## src/rtl/mem_stage_pkg.sv

```systemverilog
// mem_stage_pkg: shared types and helpers for the memory-stage controller.
// Holds the FSM state type, access-size codes and a size-to-bytes helper.
package mem_stage_pkg;

    typedef enum logic [1:0] {
        IDLE,
        REQ,
        WAIT,
        DONE
    } mem_state_t;

    localparam logic [1:0] SZ_B = 2'd0;
    localparam logic [1:0] SZ_H = 2'd1;
    localparam logic [1:0] SZ_W = 2'd2;
    localparam logic [1:0] SZ_D = 2'd3;

    function automatic logic [3:0] size_bytes(input logic [1:0] sz);
        return 4'd1 << sz;
    endfunction

endpackage

```

## src/rtl/mem_load_align.sv

```systemverilog
// mem_load_align: extracts a load value from an aligned cache word.
// Ports: rdata (cache word), lane (byte offset), size, uns -> value.
module mem_load_align
    import mem_stage_pkg::*;
#(
    parameter int XLEN = 64,
    parameter int LW   = $clog2(XLEN / 8)
) (
    input  logic [XLEN-1:0] rdata,
    input  logic [LW-1:0]   lane,
    input  logic [1:0]      size,
    input  logic            uns,
    output logic [XLEN-1:0] value
);

    logic [XLEN-1:0] shifted;
    logic [XLEN-1:0] mask;
    logic            msb;
    int              nbits;

    always_comb begin
        shifted = rdata >> {lane, 3'b000};
        nbits   = 8 * int'(size_bytes(size));
        mask    = '1;
        msb     = 1'b0;
        value   = shifted;
        // Full-width accesses pass through untouched.
        if (nbits < XLEN) begin
            mask  = (XLEN'(1) << nbits) - XLEN'(1);
            msb   = |(shifted & (XLEN'(1) << (nbits - 1)));
            value = shifted & mask;
            if (!uns && msb) begin
                value = value | ~mask;
            end
        end
    end

endmodule

```

## src/rtl/mem_stage_ctrl.sv

```systemverilog
// mem_stage_ctrl: EX/MEM to data-cache controller, IDLE/REQ/WAIT/DONE FSM.
// Ports: clk, reset (sync, active-high); in_* from EX/MEM with
// in_valid/in_ready; req_* to the cache with req_valid/req_ready;
// resp_valid/resp_rdata from the cache; out_* to MEM/WB with
// out_valid/out_ready. MEM_STAGE_MISALIGN_TRAP_EN: when defined,
// misaligned accesses skip the cache and raise out_misalign; otherwise
// they are aligned down and out_misalign is tied low.
module mem_stage_ctrl
    import mem_stage_pkg::*;
#(
    parameter int XLEN   = 64,
    parameter int ADDR_W = 64
) (
    input  logic                clk,
    input  logic                reset,
    input  logic                in_valid,
    output logic                in_ready,
    input  logic [ADDR_W-1:0]   in_addr,
    input  logic [XLEN-1:0]     in_wdata,
    input  logic                in_read,
    input  logic                in_write,
    input  logic [1:0]          in_size,
    input  logic                in_unsigned,
    output logic                req_valid,
    input  logic                req_ready,
    output logic [ADDR_W-1:0]   req_addr,
    output logic                req_write,
    output logic [XLEN-1:0]     req_wdata,
    output logic [XLEN/8-1:0]   req_wstrb,
    input  logic                resp_valid,
    input  logic [XLEN-1:0]     resp_rdata,
    output logic                out_valid,
    input  logic                out_ready,
    output logic [XLEN-1:0]     out_data,
    output logic                out_misalign
);

    localparam int SW = XLEN / 8;
    localparam int LW = $clog2(SW);

    mem_state_t        state;
    logic [ADDR_W-1:0] addr_q;
    logic [XLEN-1:0]   wdata_q;
    logic [SW-1:0]     wstrb_q;
    logic              write_q;
    logic [LW-1:0]     lane_q;
    logic [1:0]        size_q;
    logic              uns_q;
    logic [XLEN-1:0]   data_q;

    logic              is_mem;
    logic [1:0]        sz;
    logic [ADDR_W-1:0] ea;
    logic [ADDR_W-1:0] blk;
    logic [LW-1:0]     lane;
    logic [SW-1:0]     strb;
    logic [XLEN-1:0]   rep;
    logic [XLEN-1:0]   ext;

    // Request payload is computed at accept time and registered, so
    // req_* never depends combinationally on in_*.
    always_comb begin
        is_mem = in_read | in_write;
        sz     = in_size;
        if (XLEN == 32 && in_size == SZ_D) begin
            sz = SZ_W;
        end
        ea   = in_addr & ~(ADDR_W'(size_bytes(sz)) - ADDR_W'(1));
        lane = ea[LW-1:0];
        blk  = ea & ~ADDR_W'(SW - 1);
        // Wraps to all-ones when the access covers the whole word.
        strb = ((SW'(1) << size_bytes(sz)) - SW'(1)) << lane;
        rep  = in_wdata;
        unique case (1'b1)
            sz == SZ_B: rep = {SW{in_wdata[7:0]}};
            sz == SZ_H: rep = {(SW / 2){in_wdata[15:0]}};
            sz == SZ_W: rep = {(SW / 4){in_wdata[31:0]}};
            default:    rep = in_wdata;
        endcase
    end

`ifdef MEM_STAGE_MISALIGN_TRAP_EN
    logic mis;
    logic mis_q;

    always_comb begin
        mis = is_mem &&
              (((in_addr & (ADDR_W'(size_bytes(in_size)) - ADDR_W'(1)))
                != '0) ||
               (XLEN == 32 && in_size == SZ_D));
    end

    always_ff @(posedge clk) begin
        if (reset) begin
            mis_q <= 1'b0;
        end else if (state == IDLE && in_valid) begin
            mis_q <= mis;
        end
    end

    assign out_misalign = mis_q;
`else
    assign out_misalign = 1'b0;
`endif

    mem_load_align #(
        .XLEN (XLEN),
        .LW   (LW)
    ) u_align (
        .rdata (resp_rdata),
        .lane  (lane_q),
        .size  (size_q),
        .uns   (uns_q),
        .value (ext)
    );

    always_ff @(posedge clk) begin
        if (reset) begin
            state   <= IDLE;
            addr_q  <= '0;
            wdata_q <= '0;
            wstrb_q <= '0;
            write_q <= 1'b0;
            lane_q  <= '0;
            size_q  <= '0;
            uns_q   <= 1'b0;
            data_q  <= '0;
        end else begin
            unique case (state)
                IDLE: begin
                    if (in_valid) begin
                        addr_q  <= blk;
                        wdata_q <= rep;
                        wstrb_q <= strb;
                        write_q <= in_write;
                        lane_q  <= lane;
                        size_q  <= sz;
                        uns_q   <= in_unsigned;
                        data_q  <= '0;
`ifdef MEM_STAGE_MISALIGN_TRAP_EN
                        state <= (is_mem && !mis) ? REQ : DONE;
`else
                        state <= is_mem ? REQ : DONE;
`endif
                    end
                end
                REQ: begin
                    if (req_ready) begin
                        state <= WAIT;
                    end
                end
                WAIT: begin
                    if (resp_valid) begin
                        data_q <= write_q ? '0 : ext;
                        state  <= DONE;
                    end
                end
                DONE: begin
                    if (out_ready) begin
                        state <= IDLE;
                    end
                end
                default: state <= IDLE;
            endcase
        end
    end

    assign in_ready  = (state == IDLE);
    assign req_valid = (state == REQ);
    assign out_valid = (state == DONE);
    assign req_addr  = addr_q;
    assign req_write = write_q;
    assign req_wdata = wdata_q;
    assign req_wstrb = wstrb_q;
    assign out_data  = data_q;

endmodule

```

## config.mk

```make
export PLATFORM = asap7
export DESIGN_NAME = mem_stage_ctrl
export DESIGN_NICKNAME = d
export VERILOG_FILES = /design/src/rtl/mem_stage_pkg.sv /design/src/rtl/mem_load_align.sv /design/src/rtl/mem_stage_ctrl.sv
export SDC_FILE = /design/constraint.sdc
export NUM_CORES = 1
export LEC_CHECK = 0
export ABC_AREA = 1
export BUFFER_PORTS_ARGS = -buffer_cell BUFx2_ASAP7_75t_R
export CAP_MARGIN = 30
export CORE_AREA = 1 1 19.8 20
export CORNER = TC
export CTS_CLUSTER_DIAMETER = 40
export DETAILED_ROUTE_END_ITERATION = 6
export DIE_AREA = 0 0 20.8 21
export PLACE_DENSITY = 0.77
export SKIP_CTS_REPAIR_TIMING = 1
export SYNTH_ARGS = -nofsm -noshare
export SYNTH_HDL_FRONTEND = slang
export SYNTH_SLANG_ARGS = --single-unit
```

## constraint.sdc

```tcl
# times in ps, capacitances in fF
create_clock -name clk -period 865 [get_ports clk]
set_input_delay 129.75 -clock clk [delete_from_list [all_inputs] [get_ports clk]]
set_output_delay 129.75 -clock clk [all_outputs]
set_load 1 [all_outputs]
```

==> results.txt, run 1 <==
Status: finished clean
Synthesized area per cell: 0.116 sq um
Rows: 70
Area delta synth->final: 19.7%
Post-synthesis cell area: 174 sq um
Post-route clock period utilization: 67.7%
RSZ-0062 raised after global routing: no
Placeable Area: 354 sq um
Synth async-reset ratio: 0%
Syn. warnings: 1
Combinational fraction of design power: 36.0%
Chip Width: 20.8 um
First-pass GRT wire length: 7050 um
Worst Clk Skew: 6.79 ps
Worst-Margin Slew: 244 ps
H-tree Lvls: 1
Startpoint types: flop
Final ANT Viol Nets: 0
Sequential Power Share: 36.5%
Skew-Pair Late Insertion Delay: 100 ps
Cts bufs inserted: 26
Nets: 2025
CP max FO: 34
Root buf cell: BUFx4
DR DRC count: 0
# diodes: 0
Worst Hold Class: primary input to flop
GR Overflow Total: 0
Gate Count Post-Synth: 1495
Yosys reg bits: 206
Sw Share: 32.4%
Largest net degree at the start of global routing: 109
FF-to-FF path depth: 10
Final min period: 586 ps
Crit path DAT: 679 ps
Prevailing post-synth register cell: DFFHQNx1
Die area: 437 sq um
Slowest cell on crit path: NOR2x2
Slowest stage delay, CP: 127 ps
VDD IR-drop max: 1270 uV
Drt pass-1 iters: 4
CTS tree: done
Critical Path RT: 958 ps
Critical path class: flop to flop
Setup-failing EPs final: 0
Pleak: 186 nW
Hold depth: 2
Unique masters post-synth: 26
DR WL/cell: 2.39 um
Vias per cell: 7.21
Clk sinks: 206
Final hold violations: 0
Ports: 408
NetSw: 0.314 mW
Layout Cells excl Fill: 1982
Initial Util: 49.0%
Max_cap viols: 0
Final Max Tran Viols: 0
PD cells: 4660 nW/um^2
Clock group share of total power: 27.5%
Int Power: 0.654 mW
Final wirelength: 4740 um
Crit path cell chain: NOR2x2 -> NAND2x1 -> OR4x1 -> OAI21x1 -> OAI21x1 -> BUFx3 -> AOI21x1 -> BUFx10 -> NAND2x1 -> AOI21x1
CTS clk-pin slew, worst paths: 16 ps
DP HPWL: 3570 um
Sequential fraction of the synthesis area: 34.6%
TNS Setup: 0 ps
Share of post-route cells with drive strength above 1: 41.3%
Port buffer count: 403
Clock buffer depth: 3
Starting DRC count in detailed routing: 251
Relative slew slack: 23.8%
Worst setup EP type: flop
Fillers: 1901
GRT Util Overall: 12.6%
Vias: 14288
Die H: 21 um
Cell count after placement: 1932
Vias in the first global route: 13424
RD Place Congestion: 0.601
FMAX: 1710 MHz
-- placed cells by master (no fill, tap or decap), drive strengths merged --
cell type	count
OA21	202
BUF	463
AO21	130
TIELO	4
DFFHQN	206
AO221	19
AOI221	29
AND2	52
OR4	1
OR3	5
NOR2	55
AO22	8
OR2	4
OAI21	47
AOI22	6
OA211	32
AOI21	113
INV	262
AND3	22
NAND2	182
-- stage by stage --
stage	utilization (%)	instance area [sq um]	hold slack, ps	power, mW	worst slack (ps)
floorplan	-	174	58.8	0.629	479
global placement	56.3	199	61.4	0.705	240
detailed placement	56.4	200	60.5	0.706	241
CTS	58.5	207	46.1	0.966	297
global route	58.7	208	43.4	0.996	271
finish	58.7	208	51.6	0.968	279
-- logic make-up after synthesis --
group	after synthesis	share of synthesized area, %
DFF	206	34.6
and+or+nand+nor	321	16.2
buffers and inverters	381	11.7
other	1	0.0252
AOI/OAI and AO/OA	586	37.4
-- final timing paths --
path	from	to	slack (ps)
min reg2reg	req_wdata[28]$_SDFFE_PP0P_	req_wdata[28]$_SDFFE_PP0P_	62
max	size_q[1]$_SDFFE_PP0P_	out_data[26]$_SDFFE_PP0P_	279
min	in_addr[29]	req_addr[29]$_SDFFE_PP0P_	52
max reg2reg	size_q[1]$_SDFFE_PP0P_	out_data[26]$_SDFFE_PP0P_	279
-- area by class of cell --
| cell class | count | area [sq um] | area share, % |
|---|---|---|---|
| clock buffers | 46 | 7.25 | 3.49 |
| inverters | 260 | 11.5 | 5.52 |
| multi-input cells | 907 | 93.2 | 44.9 |
| repair buffers | 417 | 31.4 | 15.1 |
| flip-flops and latches | 206 | 60.1 | 28.9 |
| well taps | 140 | 4.08 | 1.96 |
| tie cells | 4 | 0.175 | 0.0842 |
| clock inverters | 2 | 0.175 | 0.0842 |
-- per-layer routing --
metal  track usage (%)  routed length, um  up-vias
M6                   0                  0        0
M4                6.42                719      290
M5                3.98                268        0
M2                26.3               1560     7356
M3                25.1               2180     1114
M1                   -                  -     5528
M7                   0                  0        -
-- Yosys cell counts, types with 2 or more instances --
cell type | count | area, sq um
AOI22x1 | 6 | 0.875
OR3x1 | 5 | 0.437
NAND2x1 | 182 | 15.9
AOI221x1 | 29 | 5.92
OA21x2 | 202 | 20.6
AO221x1 | 19 | 2.77
NOR2x1 | 54 | 4.72
AOI21x1 | 113 | 13.2
AND2x2 | 51 | 4.46
BUFx3 | 2 | 0.175
OAI21x1 | 47 | 5.48
BUFx2 | 117 | 8.53
OR2x2 | 4 | 0.350
AO22x1 | 8 | 1.05
AO21x1 | 130 | 11.4
AND3x1 | 22 | 1.92
OA211x2 | 32 | 3.73
DFFHQNx1 | 206 | 60.1
INVx1 | 259 | 11.3
-- power groups by stage --
stage	combinational [mW]	sequential, mW	clock (mW)
detailed placement	0.344	0.362	0
CTS	0.345	0.353	0.268
finish	0.348	0.354	0.266
global route	0.363	0.355	0.278
floorplan	0.272	0.357	0
global placement	0.342	0.362	0
-- worst max-delay path: cells and delay by family, from the launching register on --
family          cells  cell delay (ps)
compound gates      4               84
flops               1              118
buf+inv             2              108
simple gates        4              247
-- flip-flops by register name (all words and copies together), names as in the netlist --
signal,count
lane_q,3
out_data,64
req_addr,61
req_wdata,64
req_write,1
req_wstrb,8
size_q,2
state,2
uns_q,1
Power figures use the tool's default switching activity.
==> inputs of run 2 (changes only) <==
- clock period: 865 -> 580 ps (I/O delays scaled with it)
==> results.txt, run 2 (synthesis results as in run 1) <==
Status: finished clean
DR WL/cell: 2.37 um
M4 routed WL: 679 um
Worst setup EP type: flop
RD Place Congestion: 0.616
CTS clk-pin slew, worst paths: 16 ps
DP HPWL: 3610 um
Ports: 408
Clock group share of total power: 25.5%
Placeable Area: 354 sq um
Fillers: 1971
Max_cap viols: 0
First-pass GRT wire length: 7060 um
# diodes: 0
Post-route clock period utilization: 75.5%
Worst Clk Skew: 7.63 ps
Final Max Tran Viols: 0
Largest net degree at the start of global routing: 156
Cell area after layout: 208 sq um
Clk sinks: 206
Final hold violations: 0
Multi-input logic area: 93.2 sq um
Crit path DAT: 527 ps
FF-to-FF path depth: 9
Drt pass-1 iters: 4
Worst R2R Start: size_q[1]$_SDFFE_PP0P_
Sw Share: 32.5%
Most frequent cells in the layout: 421 x BUFx2, 256 x INVx1, 205 x DFFHQNx1, 202 x OA21x2, 182 x NAND2x1
Skew-Pair Late Insertion Delay: 100 ps
RSZ-0062 raised after global routing: no
Startpoint types: flop
Int Power: 0.951 mW
Critical Path RT: 669 ps
Die H: 21 um
Die area: 437 sq um
Worst-Margin Slew: 223 ps
Hold Crit Start: in_addr[4]
Initial Util: 49.0%
Area delta synth->final: 20.0%
Crit path cell chain: NOR2x2 -> NAND2x1 -> OR4x1 -> OAI21x1 -> OAI21x1 -> BUFx6f -> AOI21x1 -> NAND2x1 -> AOI21x1
M2 wire length: 1620 um
Port buffer count: 403
Slowest stage delay, CP: 116 ps
Pleak: 187 nW
Share of post-route cells with drive strength above 1: 41.6%
Final wirelength: 4720 um
PD cells: 6760 nW/um^2
M3 WL: 2130 um
Top layer in use: M5
Vias in the first global route: 13300
VDD IR-drop max: 1940 uV
Vias: 14335
Vias per cell: 7.20
Chip Width: 20.8 um
Sequential cell area: 60.1 sq um
Worst Hold Class: primary input to flop
Relative slew slack: 30.3%
Placed Area: 201 sq um
Nets: 2040
H-tree Lvls: 1
Final min period: 438 ps
Root buf cell: BUFx4
Setup-failing EPs final: 0
Sequential Power Share: 37.4%
GRT Util Overall: 12.7%
GR Overflow Total: 0
Hold EP: req_addr[4]$_SDFFE_PP0P_
Cts bufs inserted: 26
NetSw: 0.458 mW
Final ANT Viol Nets: 0
Combinational fraction of design power: 37.1%
Rows: 70
Hold depth: 2
CP max FO: 25
TNS Setup: 0 ps
Starting DRC count in detailed routing: 351
CTS tree: done
FMAX: 2280 MHz
Critical path class: flop to flop
DR DRC count: 0
Slowest cell on crit path: DFFHQNx1
R2R Path End: out_data[13]$_SDFFE_PP0P_
Reg2reg setup slack: 142 ps
Clock buffer depth: 3
Most common cell after layout, fill and taps aside: BUFx2
[run 2: cell count changes in the layout (fill, tap and decap cells not counted)]
cell     previous run  this run
BUFx10              8         0
BUFx16f             1         0
BUFx2             410       421
BUFx24              2         4
BUFx3              11        14
BUFx6f              1         6
INVx3               2         1
INVx5               1         0
[run 2: metal layers]
metal / vias up / global-route usage [%]
M1: 5553 / -
M2: 7435 / 27.6
M3: 1057 / 23.9
M4: 290 / 6.06
M5: 0 / 4.65
M6: 0 / 0
M7: - / 0
[run 2: power by group through the flow]
stage	clock [mW]	sequential (mW)	combinational [mW]
after floorplan	0	0.533	0.405
after global placement	0	0.540	0.510
after detailed placement	0	0.540	0.518
after CTS	0.362	0.527	0.519
after global routing	0.376	0.529	0.547
final	0.359	0.527	0.523
[run 2: final cells by class]
class / count / share of cell area [%]
multi-input cells: 907 / 44.7
flip-flops and latches: 206 / 28.8
repair buffers: 432 / 15.8
inverters: 260 / 5.51
clock buffers: 43 / 3.11
well taps: 140 / 1.96
tie cells: 4 / 0.0840
[run 2: worst max path at each step]
stage / start / to / slack, ps / cells past startpoint
2_1_floorplan: in_valid / out_data[22]$_SDFFE_PP0P_ / 237 / 11
3_3_place_gp: in_valid / out_data[26]$_SDFFE_PP0P_ / 140 / 10
3_5_place_dp: in_valid / out_data[27]$_SDFFE_PP0P_ / 145 / 11
4_1_cts: lane_q[2]$_SDFFE_PP0P_ / out_data[13]$_SDFFE_PP0P_ / 143 / 10
5_1_grt: lane_q[2]$_SDFFE_PP0P_ / out_data[13]$_SDFFE_PP0P_ / 123 / 10
6_report: size_q[1]$_SDFFE_PP0P_ / out_data[13]$_SDFFE_PP0P_ / 142 / 9
[run 2: critical path, delay by kind of cell (launching register included)]
kind                   cells  cell delay [ps]
flip-flops                 1              116
AO/OA/AOI/OAI              4              132
AND/OR/NAND/NOR            4              127
buffers and inverters      1               47
[run 2: metrics by stage]
| stage | hold slack (ps) | power (mW) | cells | util, % | worst slack (ps) |
|---|---|---|---|---|---|
| 3_3_place_gp | 61.2 | 1.05 | 1938 | 56.6 | 140 |
| 3_5_place_dp | 60.2 | 1.06 | 1940 | 56.7 | 145 |
| 5_1_grt | 0.0914 | 1.45 | 1992 | 58.8 | 123 |
| 2_1_floorplan | 58.8 | 0.938 | 1498 | - | 237 |
| 4_1_cts | 0.0978 | 1.41 | 1983 | 58.5 | 143 |
| 6_report | 8.99 | 1.41 | 1992 | 58.8 | 142 |
